===== config.mk =====
export PLATFORM = ihp-sg13g2
export DESIGN_NAME = bayer_pattern_gen
export DESIGN_NICKNAME = d
export VERILOG_FILES = /design/src/rtl/bayer_pattern_gen.sv
export SDC_FILE = /design/constraint.sdc
export NUM_CORES = 1
export LEC_CHECK = 0
export BUFFER_PORTS_ARGS = -buffer_cell sg13g2_buf_2
export CAP_MARGIN = 20
export CORE_UTILIZATION = 46
export CTS_BUF_LIST = sg13g2_buf_4 sg13g2_buf_8
export DETAILED_ROUTE_END_ITERATION = 6
export PLACE_DENSITY = 0.77
export SETUP_SLACK_MARGIN = 0.4
export SYNTH_ARGS = -nofsm -noshare
export SYNTH_HDL_FRONTEND = slang
export SYNTH_SLANG_ARGS = --single-unit
export TNS_END_PERCENT = 50

===== constraint.sdc =====
create_clock -name iCLK -period 2 [get_ports iCLK]
set_input_delay 0.1 -clock iCLK [delete_from_list [all_inputs] [get_ports iCLK]]
set_output_delay 0.1 -clock iCLK [all_outputs]
set_load 0.005 [all_outputs]

===== src/rtl/bayer_pattern_gen.sv =====
// Test-pattern frame generator: XOR, ramp, constant or LFSR pixels with row and frame blanking.
// Define PATTERN_LFSR_EN to build the mode-3 LFSR; without it mode 3 emits zero with identical timing.
module bayer_pattern_gen #(
  parameter int H_ACTIVE = 1280,
  parameter int V_ACTIVE = 960,
  parameter int H_BLANK  = 2,
  parameter int V_BLANK  = 20
) (
  input  logic        iCLK,
  input  logic        iRST,
  input  logic        iSTART,
  input  logic        iCONT,
  input  logic [1:0]  iMODE,
  input  logic [11:0] iCONST,
  output logic [10:0] oX_Cont,
  output logic [10:0] oY_Cont,
  output logic [11:0] oDATA,
  output logic        oDVAL,
  output logic        oBUSY,
  output logic        oFRAME_DONE
);
  localparam logic [10:0] X_LAST  = 11'(H_ACTIVE - 1);
  localparam logic [10:0] Y_LAST  = 11'(V_ACTIVE - 1);
  localparam logic [15:0] HB_LAST = 16'(H_BLANK - 1);
  localparam logic [15:0] VB_LAST = 16'(V_BLANK - 1);

  typedef enum logic [1:0] {IDLE, ACTIVE, HBLANK, VBLANK} state_t;

  state_t      state;
  logic [15:0] blank_cnt;
  logic [1:0]  mode;
  logic [11:0] const_val;
  logic [11:0] lfsr_cur;
  logic [11:0] start_lfsr;
  logic        frame_start;

  function automatic logic [11:0] pixel(input logic [1:0] m, input logic [11:0] c,
                                        input logic [10:0] x, input logic [10:0] y,
                                        input logic [11:0] lv);
    case (m)
      2'd0:    pixel = {1'b0, x} ^ {1'b0, y};
      2'd1:    pixel = {1'b0, x};
      2'd2:    pixel = c;
      default: pixel = lv;
    endcase
  endfunction

  // A new frame begins from IDLE on a start request, or straight out of the last VBLANK cycle when continuous.
  assign frame_start = ((state == IDLE) && iSTART) ||
                       ((state == VBLANK) && (blank_cnt == VB_LAST) && iCONT);

`ifdef PATTERN_LFSR_EN
  localparam logic [11:0] SEED = 12'hACE;

  logic [11:0] lfsr;
  logic        pixel_adv;

  function automatic logic [11:0] lfsr_step(input logic [11:0] s);
    lfsr_step = {s[10:0], s[11] ^ s[10] ^ s[9] ^ s[3]};
  endfunction

  assign pixel_adv = ((state == ACTIVE) && (oX_Cont != X_LAST)) ||
                     ((state == HBLANK) && (blank_cnt == HB_LAST));

  // lfsr always holds the value for the next valid pixel; the frame's first pixel is the seed itself.
  always_ff @(posedge iCLK or negedge iRST) begin
    if (!iRST)            lfsr <= SEED;
    else if (frame_start) lfsr <= lfsr_step(SEED);
    else if (pixel_adv)   lfsr <= lfsr_step(lfsr);
  end

  assign lfsr_cur   = lfsr;
  assign start_lfsr = SEED;
`else
  assign lfsr_cur   = 12'h000;
  assign start_lfsr = 12'h000;
`endif

  always_ff @(posedge iCLK or negedge iRST) begin
    if (!iRST) begin
      state       <= IDLE;
      blank_cnt   <= '0;
      mode        <= '0;
      const_val   <= '0;
      oX_Cont     <= '0;
      oY_Cont     <= '0;
      oDATA       <= '0;
      oDVAL       <= 1'b0;
      oBUSY       <= 1'b0;
      oFRAME_DONE <= 1'b0;
    end else begin
      oFRAME_DONE <= 1'b0;
      if (frame_start) begin
        state     <= ACTIVE;
        mode      <= iMODE;
        const_val <= iCONST;
        oX_Cont   <= '0;
        oY_Cont   <= '0;
        oDATA     <= pixel(iMODE, iCONST, 11'd0, 11'd0, start_lfsr);
        oDVAL     <= 1'b1;
        oBUSY     <= 1'b1;
      end else begin
        case (state)
          ACTIVE: begin
            if (oX_Cont != X_LAST) begin
              oX_Cont <= oX_Cont + 11'd1;
              oDATA   <= pixel(mode, const_val, oX_Cont + 11'd1, oY_Cont, lfsr_cur);
            end else begin
              oDVAL     <= 1'b0;
              blank_cnt <= '0;
              if (oY_Cont != Y_LAST) begin
                state <= HBLANK;
              end else begin
                state       <= VBLANK;
                oFRAME_DONE <= 1'b1;
              end
            end
          end
          HBLANK: begin
            if (blank_cnt == HB_LAST) begin
              state   <= ACTIVE;
              oX_Cont <= '0;
              oY_Cont <= oY_Cont + 11'd1;
              oDVAL   <= 1'b1;
              oDATA   <= pixel(mode, const_val, 11'd0, oY_Cont + 11'd1, lfsr_cur);
            end else begin
              blank_cnt <= blank_cnt + 16'd1;
            end
          end
          VBLANK: begin
            if (blank_cnt == VB_LAST) begin
              state <= IDLE;
              oBUSY <= 1'b0;
            end else begin
              blank_cnt <= blank_cnt + 16'd1;
            end
          end
          default: ;
        endcase
      end
    end
  end
endmodule

==> results.py, run 1 <==
metrics = {
    "run_status": {
        "status": "finished with violations",
        "violations": "fanout limit",
    },
    "power_and_ir_drop": {
        "max-vdd-ir-drop_uv": 2880,
        "comb_power_share_pct": 17.7,
        "pwr-share-clk_pct": 24.6,
        "p_per_area_mw_per_mm2": 476,
        "p_total_mw": 4.12,
        "internal_power_mw": 3.21,
        "sw_frac_of_total_pct": 22.0,
        "leakagePower_nw": 510,
        "p_switching_uw": 906,
        "p_seq_share_pct": 57.6,
    },
    "setup_path": {
        "critPathMaxFanout": 8,
        "critical_path_class": "reg -> reg",
        "worstPathRequired_ps": 2230,
        "arrival_ps": 1760,
        "worstSetupStartpointType": "flip-flop",
        "endpoint_kind": "flip-flop",
    },
    "finish": {
        "regArea_mm2": 0.00338,
        "num_antenna_cells": 0,
        "area_delta_synth_final_pct": 13.7,
        "fillers": 876,
        "nets": 580,
        "layout-drive-gt1-share_pct": 15.6,
        "multi_input_area_mm2": 0.00373,
        "stdcell_count": 571,
    },
    "logic_synthesis": {
        "yosysWarnings": 1,
        "yosysTopAreaCell": "dfrbpq_1",
        "yosys-top-cells-area": "dfrbpq_1 44%, xnor2_1 6.3%, o21ai_1 5.1%",
        "syn_inst": 476,
        "synth_fp_nets": 494,
        "yosysSeqAreaShare_pct": 44.3,
        "ys.flop_type": "dfrbpq_1",
        "syn_area_mm2": 0.00762,
        "syn_area_per_cell_um2": 16.0,
        "yosys.area.top_type_share_pct": 44.3,
        "ys_seq_elements": 69,
        "synthDistinctLibCells": 35,
    },
    "detailed_routing": {
        "ant_nets": 0,
        "drt_pass1_iterations": 4,
        "num_vias": 3703,
        "drt_iter0_drc": 242,
        "drt-total-wl_mm": 15.0,
        "vias_per_cell": 6.49,
        "drc_errors": 0,
        "route.detailed.wl_per_inst_um": 26.3,
    },
    "sta": {
        "fin_tns_setup_ps": 0,
        "layout_setup_ws_ps": 466,
        "clock_skew_ps": 5.79,
        "period_needed_ps": 1530,
        "maxSlewViolCount": 0,
        "post-route-period-util_pct": 76.7,
        "worst_pin_slew_ps": 455,
        "maxClockFrequency_ghz": 0.652,
        "hold_violations": 0,
        "rsz0062_at_grt": "true",
        "setup_viol": 0,
        "drv_fanout": 1,
        "max_slew_margin_pct": 81.9,
    },
    "min_path": {
        "hp-class": "in -> reg",
    },
    "floorplanning": {
        "n_tap_cell": 0,
        "num_rows": 33,
        "die_h_um": 164,
        "boundaryPins": 55,
        "die-area_mm2": 0.0268,
        "start_util_pct": 47.7,
        "die_w_um": 164,
        "core_area_mm2": 0.0160,
    },
    "clock_tree": {
        "cts_tree": "done",
        "htree_levels": 4,
        "path_clk_slew_ps": 30,
        "clock_sinks": 69,
        "clk_latency_ps": 340,
        "clockRootBuffer": "buf_4",
        "clk_path_buf_depth": 2,
        "cts_buffers": 17,
    },
    "grt": {
        "antenna_found_initial": 0,
        "grt_pass1_vias": 3648,
        "track_usage_pct": 7.83,
        "grt_pass1_wl_mm": 23.7,
        "overflow": 0,
        "grt_max_degree": 17,
    },
    "placed_design": {
        "hpwl_mm": 11.5,
        "dp_slack_ps": 365,
        "dp.cells": 526,
        "io_buffer_count": 54,
        "gp_congestion": 0.466,
    },
    "run": {
        "timing.max_cap.violations": 0,
    },
}
==> Yosys cell counts, types with 4 or more instances <==
| cell | count |
|---|---|
| nand3_1 | 31 |
| nand4_1 | 9 |
| nor3_1 | 7 |
| dfrbpq_1 | 69 |
| a22oi_1 | 13 |
| and3_1 | 8 |
| inv_1 | 15 |
| nor2_1 | 36 |
| a21oi_1 | 15 |
| buf_4 | 5 |
| or3_1 | 7 |
| and4_1 | 8 |
| xor2_1 | 9 |
| or2_1 | 4 |
| nand2_1 | 46 |
| xnor2_1 | 33 |
| nand2b_1 | 9 |
| o21ai_1 | 43 |
| a221oi_1 | 6 |
| and2_1 | 17 |
| buf_2 | 12 |
| a21o_1 | 6 |
| mux2_1 | 20 |
| buf_1 | 16 |
| buf_8 | 6 |
| nor2b_1 | 12 |
==> cell families (layout without fill, tap and decap cells) <==
kind of cell,Yosys count,in the layout,share of synthesized area [%]
buffers and inverters,55,150,6.97
flip-flops,69,69,44.3
AO/OA/AOI/OAI,85,85,11.3
multiplexers,20,20,4.76
XOR/XNOR,42,42,8.00
AND/OR/NAND/NOR,205,205,24.7
==> metrics by stage <==
step	cell area, um^2	hold WS, ps	util [%]
final	8670	119	54.2
after global routing	8670	138	54.2
after CTS	8630	159	54.0
after detailed placement	7930	278	49.6
after global placement	7930	272	49.6
after floorplan	7620	196	-
==> sequential cells by signal, indices dropped and copies added, names as in the netlist <==
signal,flops
const_val,12
oY_Cont,11
oX_Cont,11
oBUSY,1
oDATA,12
mode,2
state,2
oFRAME_DONE,1
blank_cnt,16
oDVAL,1
==> layer usage <==
| layer | global-route usage, % | wire (um) | vias to the layer above |
|---|---|---|---|
| Metal1 | - | - | 1870 |
| Metal2 | 20.1 | 8000 | 1724 |
| Metal3 | 12.0 | 6500 | 109 |
| Metal4 | 0.103 | 538 | 0 |
| Metal5 | 0 | 0 | - |
==> worst max-delay path, stage by stage (launching register included) <==
cell      delay (ps)
dfrbpq_1         250
and4_2           250
and2_1           170
a22oi_1           90
o21ai_1          200
buf_1            250
a21o_1           110
a21o_1           100
==> area by class of cell <==
class / count / share of cell area (%)
clock inverter: 11 / 0.691
multi-input combinational: 352 / 43.0
timing repair buffer: 106 / 11.7
sequential: 69 / 39.0
clock buffer: 17 / 4.52
inverter: 16 / 1.07
==> power by group through the flow <==
stage / clock network, mW / registers, mW / logic, mW
5_1_grt: 1.09 / 2.40 / 0.797
3_3_place_gp: 0 / 2.38 / 0.686
4_1_cts: 1.03 / 2.38 / 0.726
2_1_floorplan: 0 / 2.33 / 0.496
3_5_place_dp: 0 / 2.39 / 0.702
6_report: 1.02 / 2.38 / 0.730
==> worst paths after layout <==
path                       startpoint      endpoint  slack (ps)  depth (start not counted)
max in group asynchronous        iRST   oX_Cont[10]        1030                          5
setup reg to reg           oX_Cont[1]    oX_Cont[5]         470                          7
min in group asynchronous        iRST  blank_cnt[6]         370                          2
setup / recovery           oX_Cont[1]    oX_Cont[5]         470                          7
hold reg to reg              oDATA[1]      oDATA[1]         290                          2
hold / removal                 iSTART    oY_Cont[3]         120                          4
==> what timing repair did <==
action / in CTS / in global routing
setup buffers: 0 / 2
endpoints found under the hold margin: 22 / 0
hold buffers: 15 / 0
gates cloned: 0 / 0
pin swaps: 0 / 2
gates resized for setup: 1 / 6
setup endpoints to repair: 6 / 43
==> cells in the final DEF, fill, tap and decap left out, drive strengths merged, types with 6 or more instances in the layout <==
master	synthesis	routed
a21o	6	6
and4	8	8
nand3	31	31
a221oi	6	6
dfrbpq	69	69
xnor2	33	33
nor2	37	37
nand2b	9	9
dlygate4sd3	0	15
and3	8	8
o21ai	43	43
or3	7	7
inv	16	27
buf	39	108
nor3	9	9
nand2	46	46
mux2	20	20
a21oi	17	17
nor2b	12	12
a22oi	13	13
xor2	9	9
nand4	9	9
and2	18	18
(Power assumes the default switching activity.)
==> run 2: changes to the inputs <==
==> constraint.sdc (replaced) <==
create_clock -name iCLK -period 1.6 [get_ports iCLK]
set_input_delay 0.08 -clock iCLK [delete_from_list [all_inputs] [get_ports iCLK]]
set_output_delay 0.08 -clock iCLK [all_outputs]
set_load 0.005 [all_outputs]
==> results.py, run 2 (synthesis gave the netlist of run 1 again) <==
metrics = {
    "run_status": {
        "status": "finished with violations",
        "violations": "fanout limit",
    },
    "sta": {
        "layout_setup_ws_ps": 240,
        "clock_skew_ps": 11.2,
        "maxSlewViolCount": 0,
        "rsz0062_at_grt": "true",
        "hold_violations": 0,
        "period_needed_ps": 1360,
        "post-route-period-util_pct": 85.0,
        "fin_tns_setup_ps": 0,
        "max_slew_margin_pct": 90.3,
        "setup_viol": 0,
        "drv_fanout": 1,
        "worst_pin_slew_ps": 242,
        "maxClockFrequency_ghz": 0.735,
        "timing.hold.ws_ps": 200,
    },
    "floorplanning": {
        "core_area_mm2": 0.0160,
        "die_w_um": 164,
        "boundaryPins": 55,
        "n_tap_cell": 0,
        "start_util_pct": 47.7,
        "die_h_um": 164,
        "die-area_mm2": 0.0268,
        "num_rows": 33,
    },
    "power_and_ir_drop": {
        "p_total_mw": 5.34,
        "internal_power_mw": 4.12,
        "sw_frac_of_total_pct": 22.9,
        "comb_power_share_pct": 20.1,
        "p_switching_mw": 1.22,
        "max-vdd-ir-drop_uv": 13100,
        "leakagePower_nw": 466,
        "p_per_area_mw_per_mm2": 541,
        "pwr-share-clk_pct": 24.4,
        "p_seq_share_pct": 55.5,
    },
    "placed_design": {
        "dp_slack_ps": 131,
        "hpwl_mm": 12.5,
        "place_area_mm2": 0.00805,
        "gp_congestion": 0.474,
        "io_buffer_count": 54,
        "dp.cells": 540,
    },
    "finish": {
        "layout_common_cells": "81 x buf_1, 59 x buf_2, 45 x dfrbpq_1",
        "nets": 656,
        "layout-drive-gt1-share_pct": 24.7,
        "stdcell_count": 651,
        "area_delta_synth_final_pct": 29.5,
        "regMostFlops": "blank_cnt",
        "final_cell_area_mm2": 0.00988,
        "post-route-util_pct": 61.8,
        "fillers": 775,
        "largest_reg_flops": 16,
        "num_antenna_cells": 0,
        "largest_registers": "blank_cnt (16), const_val (12), oDATA (12)",
        "final_common_cell": "buf_1",
    },
    "clock_tree": {
        "cts_tree": "done",
        "clk_latency_ps": 340,
        "path_clk_slew_ps": 40,
        "cts_buffers": 17,
        "clk_path_buf_depth": 2,
        "clock_sinks": 69,
        "htree_levels": 4,
        "clockRootBuffer": "buf_4",
    },
    "grt": {
        "top_usage_layer": "Metal2",
        "grt_max_degree": 17,
        "use_metal2_pct": 23.8,
        "grt_pass1_wl_mm": 27.1,
        "gr-usage-metal3_pct": 12.8,
        "track_usage_pct": 8.98,
        "use_metal4_pct": 0.599,
        "grt_pass1_vias": 4017,
        "antenna_found_initial": 0,
        "overflow": 0,
    },
    "detailed_routing": {
        "drt_pass1_iterations": 5,
        "drt_iter0_drc": 271,
        "wl_metal4_mm": 1.28,
        "dr_wl_metal3_mm": 7.17,
        "ant_nets": 0,
        "route.detailed.wl_per_inst_um": 27.9,
        "wl_metal2_mm": 9.71,
        "vias_per_cell": 6.34,
        "num_vias": 4128,
        "drt-total-wl_mm": 18.2,
        "drc_errors": 0,
    },
    "min_path": {
        "holdPathStages": 5,
        "worstHoldEndpoint": "oDVAL",
        "hp-class": "in -> reg",
        "worstHoldStart": "iSTART",
    },
    "setup_path": {
        "endpoint_kind": "flip-flop",
        "arrival_ps": 1570,
        "r2r_setup_slack_ps": 240,
        "worstPathRequired_ps": 1810,
        "reg2reg_to": "oDATA[9]",
        "rr_worst_depth": 9,
        "critical_path_class": "reg -> reg",
        "critPathMaxFanout": 4,
        "worstSetupStartpointType": "flip-flop",
        "timing.rr.start": "blank_cnt[7]",
    },
    "run": {
        "timing.max_cap.violations": 0,
    },
}
run 2: worst max-delay path, cell delays in order, from the launching register on:
cell and delay (ps):
dfrbpq_2 190, nor4_2 160, and3_2 200, nand4_1 110, buf_2 120, buf_1 70, nor2b_2 80, buf_1 100
a22oi_1 110, a22oi_1 80
run 2: worst max path at each step:
stage                 start             to  cells past startpoint
4_1_cts        blank_cnt[4]  blank_cnt[15]                      6
2_1_floorplan    oX_Cont[1]       state[0]                     10
6_report       blank_cnt[7]       oDATA[9]                      9
3_3_place_gp   blank_cnt[8]   const_val[4]                      7
3_5_place_dp   blank_cnt[8]   blank_cnt[6]                      7
5_1_grt        blank_cnt[7]      oDATA[10]                      8
run 2: power by group through the flow:
stage | clock network (mW) | logic, mW | registers (mW)
finish | 1.30 | 1.07 | 2.96
global route | 1.40 | 1.17 | 2.99
CTS | 1.32 | 1.01 | 2.96
detailed placement | 0 | 0.910 | 2.99
global placement | 0 | 0.890 | 2.98
floorplan | 0 | 0.641 | 2.92
run 2: cell type report:
| class | count | area (um^2) | share of cell area (%) |
|---|---|---|---|
| inverter | 16 | 92.5 | 0.937 |
| timing repair buffer | 182 | 2070 | 20.9 |
| sequential | 69 | 3420 | 34.7 |
| clock buffer | 17 | 392 | 3.97 |
| clock inverter | 15 | 81.6 | 0.827 |
| multi-input combinational | 352 | 3820 | 38.7 |
run 2: repair_timing:
item	CTS	global route
hold endpoints to repair	20	2
setup buffers	45	19
hold buffers	14	1
pin swaps	38	34
endpoints found under the setup margin	66	68
resized for setup	70	31
run 2: layer usage:
layer / up-vias / part of all wire, %
Metal5: - / 0.15
Metal1: 2028 / -
Metal3: 193 / 39
Metal2: 1905 / 53
Metal4: 2 / 7.0
